**config.mk**
```make
export PLATFORM = ihp-sg13g2
export DESIGN_NAME = pht_update_sched_flat
export DESIGN_NICKNAME = d
export VERILOG_FILES = /design/src/rtl/pht_update_sched_pkg.sv /design/src/rtl/pht_update_sched_if.sv /design/src/rtl/pht_update_sched_fifo.sv /design/src/rtl/pht_update_sched.sv /design/src/flat_wrapper.sv
export SDC_FILE = /design/constraint.sdc
export NUM_CORES = 1
export LEC_CHECK = 0
export BUFFER_PORTS_ARGS = -buffer_cell sg13g2_buf_4
export CAP_MARGIN = 10
export CORE_MARGIN = 35
export CORE_UTILIZATION = 56
export DETAILED_ROUTE_END_ITERATION = 12
export GPL_TIMING_DRIVEN = 0
export PLACE_DENSITY = 0.84
export SYNTH_ARGS = -nofsm -noshare
export SYNTH_HDL_FRONTEND = slang
export SYNTH_HIERARCHICAL = 1
export SYNTH_SLANG_ARGS = --single-unit
```
**constraint.sdc**
```tcl
create_clock -name clk -period 1.35 [get_ports clk]
set_input_delay 0.2025 -clock clk [delete_from_list [all_inputs] [get_ports clk]]
set_output_delay 0.2025 -clock clk [all_outputs]
set_load 0.01 [all_outputs]
```
**src/rtl/pht_update_sched_pkg.sv**
```systemverilog
// Shared types and the 2-bit saturating-counter rule for the branch predictor's PHT.
package lc3b_types;

    typedef logic [15:0] lc3b_word;
    typedef logic [1:0]  pht_state_t;

    localparam pht_state_t PHT_WEAK_NT = 2'b01;

    typedef enum logic {
        S_INIT = 1'b0,
        S_RUN  = 1'b1
    } pht_sched_state_e;

    // Taken moves toward strongly-taken, not-taken toward strongly-not-taken; both saturate.
    function automatic pht_state_t sat_update(pht_state_t ctr, logic taken);
        pht_state_t res;
        if (taken) res = (ctr == 2'b11) ? ctr : ctr + 2'b01;
        else       res = (ctr == 2'b00) ? ctr : ctr - 2'b01;
        return res;
    endfunction

endpackage

```
**src/rtl/pht_update_sched_if.sv**
```systemverilog
// Writeback event bus plus PHT write/read port, as seen by the update scheduler.
interface pht_update_sched_if
    import lc3b_types::*;
#(
    parameter int unsigned PC_W   = 4,
    parameter int unsigned HIST_W = 4
);
    localparam int unsigned IDX_W = PC_W + HIST_W;

    logic              wb_valid;
    lc3b_word          wb_pc;
    logic [HIST_W-1:0] wb_bhr;
    logic              wb_taken;
    logic              wb_stall;
    logic              pht_we;
    logic [IDX_W-1:0]  pht_index;
    pht_state_t        pht_wdata;
    pht_state_t        pht_rdata;

    modport master (
        output wb_valid, wb_pc, wb_bhr, wb_taken, pht_rdata,
        input  wb_stall, pht_we, pht_index, pht_wdata
    );

    modport slave (
        input  wb_valid, wb_pc, wb_bhr, wb_taken, pht_rdata,
        output wb_stall, pht_we, pht_index, pht_wdata
    );
endinterface

```
**src/rtl/pht_update_sched_fifo.sv**
```systemverilog
// Small circular FIFO of resolved-branch events {index, taken}; caller guarantees no overflow/underflow.
module br_event_fifo #(
    parameter int unsigned DEPTH = 4,
    parameter int unsigned W     = 9
) (
    input  logic                     clk,
    input  logic                     reset,
    input  logic                     clear,
    input  logic                     push,
    input  logic [W-1:0]             push_data,
    input  logic                     pop,
    output logic [W-1:0]             head,
    output logic [$clog2(DEPTH):0]   count
);
    localparam int unsigned PTR_W = $clog2(DEPTH);
    localparam int unsigned CNT_W = PTR_W + 1;

    logic [W-1:0]     mem_q [DEPTH];
    logic [W-1:0]     mem_d [DEPTH];
    logic [PTR_W-1:0] wr_ptr_q, wr_ptr_d;
    logic [PTR_W-1:0] rd_ptr_q, rd_ptr_d;
    logic [CNT_W-1:0] count_q, count_d;

    always_comb begin
        mem_d    = mem_q;
        wr_ptr_d = wr_ptr_q;
        rd_ptr_d = rd_ptr_q;
        count_d  = count_q;
        if (push) begin
            mem_d[wr_ptr_q] = push_data;
            wr_ptr_d        = wr_ptr_q + PTR_W'(1);
        end
        if (pop) rd_ptr_d = rd_ptr_q + PTR_W'(1);
        case ({push, pop})
            2'b10:   count_d = count_q + CNT_W'(1);
            2'b01:   count_d = count_q - CNT_W'(1);
            default: count_d = count_q;
        endcase
        // Flush wins over any push/pop this cycle.
        if (clear) begin
            wr_ptr_d = '0;
            rd_ptr_d = '0;
            count_d  = '0;
        end
    end

    always_ff @(posedge clk) begin
        if (reset) begin
            wr_ptr_q <= '0;
            rd_ptr_q <= '0;
            count_q  <= '0;
        end else begin
            wr_ptr_q <= wr_ptr_d;
            rd_ptr_q <= rd_ptr_d;
            count_q  <= count_d;
        end
    end

    // Storage needs no reset: entries are only read once count says they are valid.
    always_ff @(posedge clk) begin
        mem_q <= mem_d;
    end

    assign head  = mem_q[rd_ptr_q];
    assign count = count_q;

endmodule

```
**src/rtl/pht_update_sched.sv**
```systemverilog
// PHT write-port owner: walks the table to weakly-not-taken after reset/clear, then drains queued branch updates.
module pht_update_sched
    import lc3b_types::*;
#(
    parameter int unsigned PC_W   = 4,
    parameter int unsigned HIST_W = 4,
    parameter int unsigned DEPTH  = 4
) (
    input  logic                    clk,
    input  logic                    reset,
    input  logic                    pht_clear,
    pht_update_sched_if.slave       bus,
    output logic                    init_busy,
    output logic [$clog2(DEPTH):0]  q_count
);
    localparam int unsigned IDX_W = PC_W + HIST_W;
    localparam int unsigned ENT_W = IDX_W + 1;
    localparam int unsigned CNT_W = $clog2(DEPTH) + 1;

    pht_sched_state_e  state_q, state_d;
    logic [IDX_W-1:0]  init_cnt_q, init_cnt_d;
    logic              push, pop;
    logic [ENT_W-1:0]  push_data, head;
    logic [CNT_W-1:0]  count;
    logic              unused_pc_bits;

    assign unused_pc_bits = ^bus.wb_pc[$bits(lc3b_word)-1:PC_W];

    // Stall looks only at registered occupancy, so a same-cycle pop never frees a slot.
    assign bus.wb_stall = (count == CNT_W'(DEPTH));
    assign push         = bus.wb_valid && !bus.wb_stall;
    assign push_data    = {bus.wb_pc[PC_W-1:0], bus.wb_bhr, bus.wb_taken};

    always_comb begin
        state_d       = state_q;
        init_cnt_d    = init_cnt_q;
        pop           = 1'b0;
        bus.pht_we    = 1'b0;
        bus.pht_index = head[ENT_W-1:1];
        bus.pht_wdata = sat_update(bus.pht_rdata, head[0]);
        case (state_q)
            S_INIT: begin
                bus.pht_we    = 1'b1;
                bus.pht_index = init_cnt_q;
                bus.pht_wdata = PHT_WEAK_NT;
                init_cnt_d    = init_cnt_q + IDX_W'(1);
                if (init_cnt_q == {IDX_W{1'b1}}) state_d = S_RUN;
            end
            S_RUN: begin
                if (count != '0) begin
                    bus.pht_we = 1'b1;
                    pop        = 1'b1;
                end
            end
            default: state_d = S_INIT;
        endcase
        if (pht_clear) begin
            state_d    = S_INIT;
            init_cnt_d = '0;
        end
    end

    always_ff @(posedge clk) begin
        if (reset) begin
            state_q    <= S_INIT;
            init_cnt_q <= '0;
        end else begin
            state_q    <= state_d;
            init_cnt_q <= init_cnt_d;
        end
    end

    br_event_fifo #(
        .DEPTH (DEPTH),
        .W     (ENT_W)
    ) u_fifo (
        .clk       (clk),
        .reset     (reset),
        .clear     (pht_clear),
        .push      (push),
        .push_data (push_data),
        .pop       (pop),
        .head      (head),
        .count     (count)
    );

    assign init_busy = (state_q == S_INIT);
    assign q_count   = count;

endmodule
```
**src/flat_wrapper.sv**
```systemverilog
// flat-port wrapper written by rule: the top's interface ports become plain ports
module pht_update_sched_flat import lc3b_types::*;
#(
    parameter int unsigned PC_W   = 4,
    parameter int unsigned HIST_W = 4,
    parameter int unsigned DEPTH  = 4
)
  (clk, reset, pht_clear, init_busy, q_count, bus_wb_valid, bus_wb_pc, bus_wb_bhr, bus_wb_taken, bus_pht_rdata, bus_wb_stall, bus_pht_we, bus_pht_index, bus_pht_wdata);
  pht_update_sched_if #(.PC_W(PC_W), .HIST_W(HIST_W)) bus_i ();
  input  logic clk;
  input  logic reset;
  input  logic pht_clear;
  output logic init_busy;
  output logic [$clog2(DEPTH):0] q_count;
  input wire logic [$bits(bus_i.wb_valid)-1:0] bus_wb_valid;
  input wire logic [$bits(bus_i.wb_pc)-1:0] bus_wb_pc;
  input wire logic [$bits(bus_i.wb_bhr)-1:0] bus_wb_bhr;
  input wire logic [$bits(bus_i.wb_taken)-1:0] bus_wb_taken;
  input wire logic [$bits(bus_i.pht_rdata)-1:0] bus_pht_rdata;
  output wire logic [$bits(bus_i.wb_stall)-1:0] bus_wb_stall;
  output wire logic [$bits(bus_i.pht_we)-1:0] bus_pht_we;
  output wire logic [$bits(bus_i.pht_index)-1:0] bus_pht_index;
  output wire logic [$bits(bus_i.pht_wdata)-1:0] bus_pht_wdata;
  assign bus_i.wb_valid = bus_wb_valid;
  assign bus_i.wb_pc = bus_wb_pc;
  assign bus_i.wb_bhr = bus_wb_bhr;
  assign bus_i.wb_taken = bus_wb_taken;
  assign bus_i.pht_rdata = bus_pht_rdata;
  assign bus_wb_stall = bus_i.wb_stall;
  assign bus_pht_we = bus_i.pht_we;
  assign bus_pht_index = bus_i.pht_index;
  assign bus_pht_wdata = bus_i.pht_wdata;
  pht_update_sched #(.PC_W(PC_W), .HIST_W(HIST_W), .DEPTH(DEPTH)) u_core (.clk(clk), .reset(reset), .pht_clear(pht_clear), .bus(bus_i), .init_busy(init_busy), .q_count(q_count));
endmodule
```
======== Yosys cells after proc, flatten, opt, wreduce, memory -nomap -nowiden ========
Cells that the tools add are included.
word-level totals
  register bits after elaboration ......... 52
  input port bits ......................... 27
  output and inout bits ................... 16
  word-level logic and storage cells ...... 51
operators by class
  add/subtract/negate cells ............... 7
  magnitude comparators ................... 3
  equal/unequal tests ..................... 5
  muxes and demuxes ....................... 17
  bitwise logic cells ..................... 3
  reduce and logical (&&, ||, !) cells .... 7
operators with widths
  operator               number
  $bwmux W36             1
  $mux W9                3
  $bmux W9 S2            1
  $demux W9 S2           1
  $add A8 B1 Y8 const B  1
  $eq A8 B8 Y1 const B   1
  $mux W2                4
  $mux W8                1
  $add A2 B1 Y2 const B  3
  $ge A3 B3 Y1 const B   2
  $not A2 Y3             2
  $pmux W3 S2            1
  $eq A2 B2 Y1 const B   2
  $mux W1                4
  $add A3 B1 Y3 const B  1
  $eq A3 B3 Y1 const B   1
  $lt A3 B1 Y1 const B   1
  $reduce_bool A3 Y1     1
  $sub A3 B1 Y3 const B  1
  $eq A2 B1 Y1 const B   1
  $logic_and A1 B1 Y1    2
  $logic_not A2 Y1       1
  $pmux W1 S2            1
  $reduce_bool A2 Y1     1
  other kinds (4)        4

======== Depth between registers and ports, before layout ========
Gate-level depths: netlist of the first run.
  depth after elaboration ................. 6
  mapped depth ............................ 8
  depth with buffers taken out ............ 6

======== Hierarchy ========
Netlist of the first run, hierarchy kept.
by module, submodules not included
  module            instances  cells each  area an instance (um^2)
  br_event_fifo     1          129         3,587.0
  pht_update_sched  1          74          1,128.6

======== Least setup slack after synthesis of the first run ========
Ideal clock, no wire load.
  kind .................................... reg-to-reg
  start point ............................. register u_core.u_fifo.count_q[2], in the netlist u_core/u_fifo/count[2]
  end point ............................... register u_core.u_fifo.count_q[1], in the netlist u_core/u_fifo/count[1]
  setup time .............................. 122 ps
  arrival ................................. 947 ps
  required time ........................... 1,228 ps
  setup slack ............................. 282 ps
  stages on the path, launching flop included .. 8
  period minus slack after synthesis ...... 1,068 ps
  cells stage by stage .................... dfrbpq_1 inv_1 nor3_1 nor2b_1 buf_8 nor2_1 mux2_1 mux2_1
on the way
  cells in the longest elaborated chain, start to end .. 5
  elaborated cells on any way between the ends .. 10
  those cells by class .................... eq/ne: 3; mux: 3; reduce/logical: 4
ends and longest elaborated chain
  what                                               RTL line                     RTL
  from (decl)                                        pht_update_sched_fifo.sv:22  logic [CNT_W-1:0] count_q, count_d;
  from (signal assigned)                             pht_update_sched_fifo.sv:55  count_q <= count_d;
  $eq A3 B3 Y1 (*)                                   pht_update_sched.sv:30       assign bus.wb_stall = (count == CNT_W'(DEPTH));
  named net bus_wb_stall                             flat_wrapper.sv:20           output wire logic [$bits(bus_i.wb_stall)-1:0] bus_wb_stall;
  $logic_not A1 Y1 (*)                               pht_update_sched.sv:31       assign push = bus.wb_valid && !bus.wb_stall;
  $logic_and A1 B1 Y1 (*)                            pht_update_sched.sv:31
  named net u_core.push                              pht_update_sched.sv:22       logic push, pop;
  $eq A2 B1 Y1 or $eq A2 B2 Y1 (tied branches)       pht_update_sched_fifo.sv:34  case ({push, pop})
  $pmux W3 S2 or $reduce_bool A2 Y1 (tied branches)  --
The timed path passes the listed nets; every way through them passes the cells marked *.
A chain may end at the register's enable or synchronous reset.

======== Final worst setup path of the first run ========
  start point ............................. register u_core.u_fifo.rd_ptr_q[0]
  end point ............................... output port bus_pht_wdata[1]
on the way
  cells in the longest elaborated chain, start to end .. 6
ends and longest elaborated chain
  what                                         RTL line                     RTL
  from (decl)                                  pht_update_sched_fifo.sv:21  logic [PTR_W-1:0] rd_ptr_q, rd_ptr_d;
  from (signal assigned)                       pht_update_sched_fifo.sv:54  rd_ptr_q <= rd_ptr_d;
  $not A2 Y3 (implied by the code)             pht_update_sched_fifo.sv:64  assign head = mem_q[rd_ptr_q];
  $bmux W9 S2                                  pht_update_sched_fifo.sv:64
  $mux W9 (implied by the code) (2 in series)  pht_update_sched_fifo.sv:64
  named net u_core.head[0]                     pht_update_sched.sv:23       logic [ENT_W-1:0] push_data, head;
  $mux W2                                      pht_update_sched_pkg.sv:17   if (taken) res = (ctr == 2'b11) ? ctr : ctr + 2'b01;
  $mux W2                                      pht_update_sched.sv:41       case (state_q)
  to (decl)                                    flat_wrapper.sv:23           output wire logic [$bits(bus_i.pht_wdata)-1:0] bus_pht_wdata;
The timed path passes the listed nets, and every way through them passes these cells. The select of a mux whose other input is x is not followed.

==> flow_summary.json, run 1 <==
{
  "ys_seq_elements": 52,
  "synth_ff_type": "dfrbpq_1",
  "holdBufCountCts": 0,
  "hold_path.startpoint": "bus_wb_pc[3]",
  "worstSkewPairLatency_ns": 0.24,
  "crit_start": "u_core/u_fifo/rd_ptr_q[0]",
  "hpwlAfterDp_um": 6180,
  "wl_metal3_um": 3440,
  "register_area_sq_um": 2550,
  "num_antenna_cells": 0,
  "multiInputGateArea_sq_um": 1970,
  "drt_first_pass_iters": 4,
  "setup_viol": 0,
  "area_growth_syn_to_layout_pct": 23.7,
  "ys_warn_count": 5,
  "worst-slew-pin-transition_ns": 0.287,
  "drv_fanout": 0,
  "vias_per_cell": 5.40,
  "period_needed_ns": 1.35,
  "drive_gt1_frac": 0.220,
  "synth_area_leader_cell": "dfrbpq_1",
  "gpl.final_weighted_congestion": 0.519,
  "numCtsBuffers": 9,
  "p_leak_nw": 175,
  "ys_seq_area_frac": 0.540,
  "fin_crit_sh": 0.998,
  "ant_nets": 0,
  "slowest_stage": "mux4_1",
  "num_rows": 23,
  "criticalPathCategory": "flop to output pin",
  "die_w_um": 162,
  "netlist_top_cells_count": "52 x dfrbpq_1, 48 x mux2_1, 21 x nor2_1",
  "drc": 0,
  "postLayoutCellArea_sq_um": 5840,
  "maxCapViolCount": 0,
  "grt_start_max_net_pins": 9,
  "wl_um": 8050,
  "worstSetupStartpointType": "flop",
  "core-area_sq_um": 7970,
  "wl_metal2_um": 4440,
  "fin_util": 0.732,
  "netlist.area_leader.share": 0.540,
  "cts.sinks": 52,
  "cts.root.buffer_cell": "buf_4",
  "worst-path-buf-inv": 2,
  "vias": 1647,
  "detailed_place.area_sq_um": 5570,
  "wl_per_cell_um": 26.4,
  "io_buffer_count": 30,
  "r2r-start": "u_core/u_fifo/count[0]",
  "slew_headroom": 0.886,
  "rsz0062_at_grt": "yes",
  "grt_overflow": 0,
  "slowest_delay_ns": 0.28,
  "setup-tns-final_ns": 0,
  "synthMostInstantiatedCell": "dfrbpq_1",
  "grt_pass1_vias": 1767,
  "dieArea_sq_um": 26200,
  "skew_ns": 0.00582,
  "ys_types": 33,
  "cp_max_fo": 3,
  "status": "completed",
  "drtIter0Drc": 132,
  "die_h_um": 162,
  "power.density_nw_per_um2": 549,
  "slew_violations": 0,
  "tritoncts": "done",
  "synth_area_per_cell_sq_um": 23.2,
  "critPathTopFamily": "multiplexers",
  "nWellTaps": 0,
  "critical_path.endpoint_type": "output pin",
  "clkSlewWorstSetupHoldPaths_ns": 0.05,
  "wl_metal4_um": 167,
  "vdd_drop_max_v": 0.00600,
  "syn-cell-area_sq_um": 4720,
  "fillers": 334,
  "arrival_ns": 1.15,
  "max_freq_ghz": 0.742,
  "cp.required_ns": 1.15,
  "ioPinCount": 43,
  "antenna_found_initial": 0,
  "start_util": 0.592,
  "grt_pass1_wl_um": 12100,
  "crit_chain": "buf_16, mux4_1, o21ai_1, a21oi_2, buf_8",
  "hold_path.class": "primary input to flop",
  "final_nets": 330,
  "synth.area.top_cells": "dfrbpq_1 54%, mux2_1 18%, mux4_1 7.3%, nor2_1 3.2%, buf_8 2.0%",
  "grtUsageTotal": 0.0428,
  "hold_violations": 0,
  "clock_path_buffers": 2,
  "synthCells": 203,
  "cts-htree-levels": 3
}
[per-stage QoR]
step	setup WS, ns	cells	power (mW)	hold slack, ns
after floorplan	0.282	253	2.55	0.298
after global placement	0.175	283	2.62	0.308
after detailed placement	-0.208	291	2.63	0.311
after CTS	-0.0568	307	3.21	0.157
after global routing	-0.0999	305	3.30	0.134
final	0.00209	305	3.21	0.159
[placed cells by master, fill, tap and decap left out, types with 3 or more instances in the layout]
master / Yosys / layout
tiehi: 2 / 52
dfrbpq_1: 52 / 50
mux2_1: 48 / 48
buf_4: 3 / 40
nor2_1: 21 / 20
mux4_1: 9 / 9
inv_1: 4 / 8
buf_8: 4 / 7
nand2_1: 7 / 6
and2_1: 6 / 6
buf_2: 1 / 6
buf_1: 3 / 5
nor3_1: 5 / 5
o21ai_1: 4 / 4
xor2_1: 4 / 4
xnor2_1: 4 / 4
nor2b_1: 3 / 3
[metal layers]
| metal | GRT usage | share of wire | vias to the layer above |
|---|---|---|---|
| Metal5 | 0 | 0 | - |
| Metal4 | 0.000844 | 0.021 | 0 |
| Metal3 | 0.0648 | 0.43 | 30 |
| Metal2 | 0.110 | 0.55 | 703 |
| Metal1 | - | - | 914 |
[logic make-up after synthesis]
group | Yosys count | share of synthesized area
other | 2 | 0.00308
AND/OR/NAND/NOR | 58 | 0.112
AO/OA/AOI/OAI | 10 | 0.0204
buffers and inverters | 16 | 0.0419
multiplexers | 57 | 0.257
XOR/XNOR | 8 | 0.0246
flip-flops | 52 | 0.540
[sequential cells by signal, summed over array words and instances (netlist names)]
register / count
u_core/u_fifo/mem_q: 36
u_core/init_cnt_q: 8
u_core/u_fifo/count: 3
u_core/u_fifo/rd_ptr_q: 2
u_core/u_fifo/wr_ptr_q: 2
u_core/state_q: 1
[cell type report]
type | count | share of cell area
tie | 52 | 0.0647
clock buffer | 9 | 0.0224
timing repair buffer | 41 | 0.104
buffer | 9 | 0.0249
sequential | 52 | 0.437
inverter | 5 | 0.00498
clock inverter | 4 | 0.00373
multi-input combinational | 133 | 0.338
[report_power, final]
part / total [mW] / internal [mW] / switching (mW)
logic: 0.259 / 0.165 / 0.0946
clock network: 0.592 / 0.255 / 0.337
registers: 2.35 / 2.29 / 0.0616
[what timing repair did]
item                       4_1_cts  5_1_grt
pin swaps                        2        3
setup buffers                    3        0
setup endpoints to repair       21       26
resized for setup               15        6
[final timing paths]
path,to,slack (ns),cells after the start
worst min-delay path,u_core/u_fifo/mem_q[8],0.16,2
worst min register to register,u_core/u_fifo/mem_q[13],0.32,1
worst max-delay path,bus_pht_wdata[1],0.002,5
worst max register to register,u_core/u_fifo/mem_q[31],0.10,8
Note: power is estimated with default switching activity, not from simulation.
==> inputs of run 2 (changes only) <==
CORE_UTILIZATION = 55   (was 56)
PLACE_DENSITY = 0.82   (was 0.84)
==> run 2 against run 1 <==
Effect of this change: setup slack gained 0.022 ns; wire length shrank 0.32%; sequential power is essentially flat; clock-buffer cell count is the same; global-route usage is essentially flat; design area grew 0.44%; non-clock buffer count grew 2; critical path type unchanged; critical endpoint unchanged; highest routed layer unchanged.
==> flow_summary.json, run 2 (synthesized netlist as in run 1, its figures left out) <==
{
  "status": "completed",
  "grt_pass1_wl_um": 12300,
  "vias_per_cell": 5.37,
  "regMostFlops": "u_core/u_fifo/mem_q",
  "holdBufCountCts": 0,
  "gpl.final_weighted_congestion": 0.471,
  "crit_chain": "buf_16, mux4_1, o21ai_1, a21oi_2, buf_8",
  "num_rows": 23,
  "largest_register_ff_count": 36,
  "start_util": 0.589,
  "die_h_um": 163,
  "skew_ns": 0.00454,
  "rsz0062_at_grt": "yes",
  "die_w_um": 163,
  "worst-slew-pin-transition_ns": 0.287,
  "p_leak_nw": 179,
  "nWellTaps": 0,
  "power.density_nw_per_um2": 545,
  "grtUsageTotal": 0.0424,
  "antenna_found_initial": 0,
  "core-area_sq_um": 8010,
  "worstSetupStartpointType": "flop",
  "pre_cts_ws_ns": -0.191,
  "grt_pass1_vias": 1803,
  "grt_overflow": 0,
  "vdd_drop_max_v": 0.00410,
  "final_nets": 332,
  "io_buffer_count": 30,
  "ioPinCount": 43,
  "clockPowerShare": 0.181,
  "seqPwrFrac": 0.738,
  "criticalPathCategory": "flop to output pin",
  "clkSlewWorstSetupHoldPaths_ns": 0.05,
  "setup-tns-final_ns": 0,
  "wl_um": 8030,
  "comb_power_share": 0.081,
  "drive_gt1_frac": 0.228,
  "area_growth_syn_to_layout_pct": 24.3,
  "slew_headroom": 0.886,
  "hold_violations": 0,
  "slowest_stage": "mux4_1",
  "worst-path-buf-inv": 2,
  "setup_viol": 0,
  "hold_path.class": "primary input to flop",
  "slew_violations": 0,
  "cts-htree-levels": 3,
  "ant_nets": 0,
  "max_freq_ghz": 0.754,
  "p_int_mw": 2.71,
  "layout_common_cells": "52 x tiehi, 49 x dfrbpq_1, 48 x mux2_1, 41 x buf_4, 20 x nor2_1",
  "drc": 0,
  "tritoncts": "done",
  "numCtsBuffers": 9,
  "hpwlAfterDp_um": 6260,
  "mostFrequentLayoutCell": "tiehi",
  "grt_start_max_net_pins": 9,
  "cts.root.buffer_cell": "buf_4",
  "arrival_ns": 1.12,
  "period_needed_ns": 1.33,
  "fin_util": 0.731,
  "dieArea_sq_um": 26400,
  "cp.required_ns": 1.15,
  "drv_fanout": 0,
  "drtIter0Drc": 77,
  "critical_path.endpoint_type": "output pin",
  "cts.sinks": 52,
  "num_antenna_cells": 0,
  "vias": 1649,
  "slowest_delay_ns": 0.26,
  "maxCapViolCount": 0,
  "worstSkewPairLatency_ns": 0.23,
  "wl_per_cell_um": 26.1,
  "critPathTopFamily": "multiplexers",
  "clock_path_buffers": 2,
  "hold_ws_ns": 0.169,
  "setup_ws_ns": 0.0240,
  "p_sw_mw": 0.482,
  "drt_first_pass_iters": 4,
  "cp_max_fo": 3,
  "fin_crit_sh": 0.982,
  "sw_frac_of_total": 0.151
}
==> run 2: cell types whose count changed in the layout (fill, tap and decap cells not counted) <==
cell / delta
buf_2: +1
buf_4: +1
dfrbpq_1: -1
dfrbpq_2: +1
==> run 2: per-layer routing <==
metal,vias up,wire [um],GRT usage
Metal4,0,41,0
Metal2,721,4630,0.109
Metal1,920,-,-
Metal5,-,0,0
Metal3,8,3360,0.0654
==> run 2: final timing paths <==
kind                             end  slack, ns                 startpoint  cells past startpoint
max                 bus_pht_wdata[1]       0.02  u_core/u_fifo/rd_ptr_q[0]                      5
min          u_core/u_fifo/mem_q[25]       0.17               bus_wb_pc[2]                      2
max reg2reg  u_core/u_fifo/mem_q[34]       0.12     u_core/u_fifo/count[2]                      9
min reg2reg  u_core/u_fifo/mem_q[25]       0.32    u_core/u_fifo/mem_q[25]                      1
==> run 2: through the flow <==
step                total power, mW  cell area (sq um)  cells
global route                   3.30               5860    307
floorplan                      2.55               5080    253
CTS                            3.21               5840    307
finish                         3.20               5860    307
detailed placement             2.64               5570    291
global placement               2.62               5510    283
==> run 2: power groups by stage <==
stage	Clock [mW]	Combinational [mW]	Sequential (mW)
3_5_place_dp	0	0.250	2.39
4_1_cts	0.603	0.253	2.36
2_1_floorplan	0	0.187	2.36
6_report	0.580	0.257	2.36
5_1_grt	0.647	0.282	2.37
3_3_place_gp	0	0.239	2.38
==> run 2: what timing repair did <==
action,in CTS,in global routing
setup buffers,3,1
gates resized for setup,13,10
pin swaps,2,5
endpoints found under the setup margin,24,32
cloned,0,0
==> run 2: area by class of cell <==
class	instances	area, sq um
flip-flops and latches	52	2550
fillers	332	2150
multi-input cells	133	1970
repair buffers	42	621
tie cells	52	377
plain buffers	10	154
clock buffers	9	131
inverters	5	29.0
clock inverters	4	21.8
==> inputs of run 3 (changes only) <==
PLACE_DENSITY = 0.9   (was 0.82)
==> run 3 against run 2 <==
Effect of this change: first-iteration DRC count increased by 18%; maximum frequency decreased by 3.2%; the flow now finishes with violations (setup timing); largest power group unchanged; sequential power barely moved; design area about the same; critical path type unchanged; global-route usage increased by 0.19 points; sequential cell count unchanged; via count increased by 2.5%; setup slack worse by 0.044 ns.
==> flow_summary.json, run 3 (synthesized netlist as in run 1, its figures left out) <==
{
  "cp.required_ns": 1.15,
  "p_int_mw": 2.71,
  "die_w_um": 163,
  "drt_first_pass_iters": 4,
  "grt_pass1_wl_um": 12700,
  "vias": 1690,
  "seqPwrFrac": 0.734,
  "setup_ws_ns": -0.0201,
  "num_antenna_cells": 0,
  "antenna_found_initial": 0,
  "wl_um": 8230,
  "fin_crit_sh": 1.01,
  "drc": 0,
  "vias_per_cell": 5.47,
  "setup_viol": 4,
  "p_sw_mw": 0.495,
  "rsz0062_at_grt": "yes",
  "worst-slew-pin-transition_ns": 0.315,
  "grt_overflow": 0,
  "detailed_place.area_sq_um": 5570,
  "worstSkewPairLatency_ns": 0.24,
  "slew_headroom": 0.874,
  "grt_start_max_net_pins": 9,
  "hold_violations": 0,
  "clkSlewWorstSetupHoldPaths_ns": 0.05,
  "cp_max_fo": 4,
  "postLayoutCellArea_sq_um": 5860,
  "drive_gt1_frac": 0.220,
  "grt_pass1_vias": 1836,
  "nWellTaps": 0,
  "cts-htree-levels": 3,
  "core-area_sq_um": 8010,
  "wl_per_cell_um": 26.6,
  "grtUsageTotal": 0.0443,
  "numCtsBuffers": 9,
  "drv_fanout": 0,
  "layout_common_cells": "52 x tiehi, 50 x dfrbpq_1, 48 x mux2_1, 41 x buf_4, 20 x nor2_1",
  "setup-tns-final_ns": -0.0608,
  "ant_nets": 0,
  "clock_path_buffers": 2,
  "criticalPathCategory": "flop to output pin",
  "total_power_mw": 3.21,
  "period_needed_ns": 1.37,
  "gpl.final_weighted_congestion": 0.472,
  "largest_register_ff_count": 36,
  "cts.root.buffer_cell": "buf_4",
  "dieArea_sq_um": 26400,
  "vdd_drop_max_v": 0.00392,
  "crit_start": "u_core/u_fifo/rd_ptr_q[0]",
  "drtIter0Drc": 91,
  "mostFrequentLayoutCell": "tiehi",
  "cts.sinks": 52,
  "fin_cells": 309,
  "violations": "setup timing",
  "comb_power_share": 0.081,
  "ioPinCount": 43,
  "area_growth_syn_to_layout_pct": 24.2,
  "pre_cts_ws_ns": -0.187,
  "hold_path.class": "primary input to flop",
  "dp.cells": 291,
  "r2r-start": "u_core/u_fifo/count[1]",
  "skew_ns": 0.00373,
  "slew_violations": 0,
  "critical_path.endpoint_type": "output pin",
  "final_nets": 334,
  "holdBufCountCts": 0,
  "max_freq_ghz": 0.730,
  "num_rows": 23,
  "io_buffer_count": 30,
  "hpwlAfterDp_um": 6120,
  "die_h_um": 163,
  "regMostFlops": "u_core/u_fifo/mem_q",
  "tritoncts": "done",
  "start_util": 0.589,
  "clockPowerShare": 0.184,
  "hold_path.startpoint": "bus_wb_pc[2]",
  "p_leak_nw": 179,
  "arrival_ns": 1.17,
  "maxCapViolCount": 0,
  "worstSetupStartpointType": "flop",
  "sw_frac_of_total": 0.154,
  "power.density_nw_per_um2": 548,
  "status": "finished, violations left"
}
[run 3: per-stage QoR]
stage | hold slack [ns] | utilization
final | 0.159 | 0.731
after global routing | 0.137 | 0.731
after CTS | 0.153 | 0.730
after detailed placement | 0.310 | 0.695
after global placement | 0.308 | 0.688
after floorplan | 0.298 | -
[run 3: worst paths after layout]
| kind | end | slack (ns) | cells after the start |
|---|---|---|---|
| hold / removal | u_core/u_fifo/mem_q[25] | 0.16 | 2 |
| hold reg to reg | u_core/u_fifo/mem_q[25] | 0.32 | 1 |
| setup / recovery | bus_pht_index[0] | -0.02 | 6 |
| setup reg to reg | u_core/u_fifo/mem_q[29] | 0.08 | 8 |
[run 3: power by group through the flow]
stage / logic [mW] / clock network [mW] / registers, mW
detailed placement: 0.250 / 0 / 2.39
global placement: 0.238 / 0 / 2.38
floorplan: 0.187 / 0 / 2.36
global route: 0.284 / 0.664 / 2.36
CTS: 0.256 / 0.601 / 2.36
finish: 0.260 / 0.591 / 2.35
[run 3: cell type report]
class                      count  area (sq um)
sequential                    52          2550
fill                         324          2160
multi-input combinational    133          1970
timing repair buffer          45           628
tie                           52           377
buffer                         9           145
clock buffer                   9           131
inverter                       5          29.0
clock inverter                 4          21.8
[run 3: worst max-delay path: stages, from the launching register on]
cell,delay (ns)
dfrbpq_2,0.22
buf_16,0.08
buf_1,0.08
buf_8,0.09
mux4_1,0.24
a21o_1,0.13
buf_4,0.08
[run 3: layer usage]
| metal | vias to the layer above | GRT usage | wire length [um] |
|---|---|---|---|
| Metal1 | 917 | - | - |
| Metal2 | 750 | 0.118 | 4780 |
| Metal3 | 23 | 0.0631 | 3270 |
| Metal4 | 0 | 0.00168 | 171 |
| Metal5 | - | 0 | 0 |
[run 3: what timing repair did]
item | 4_1_cts | 5_1_grt
pin swaps | 4 | 3
setup buffers | 5 | 2
setup endpoints to repair | 16 | 34
hold endpoints to repair | 0 | 0
gates resized for setup | 13 | 8
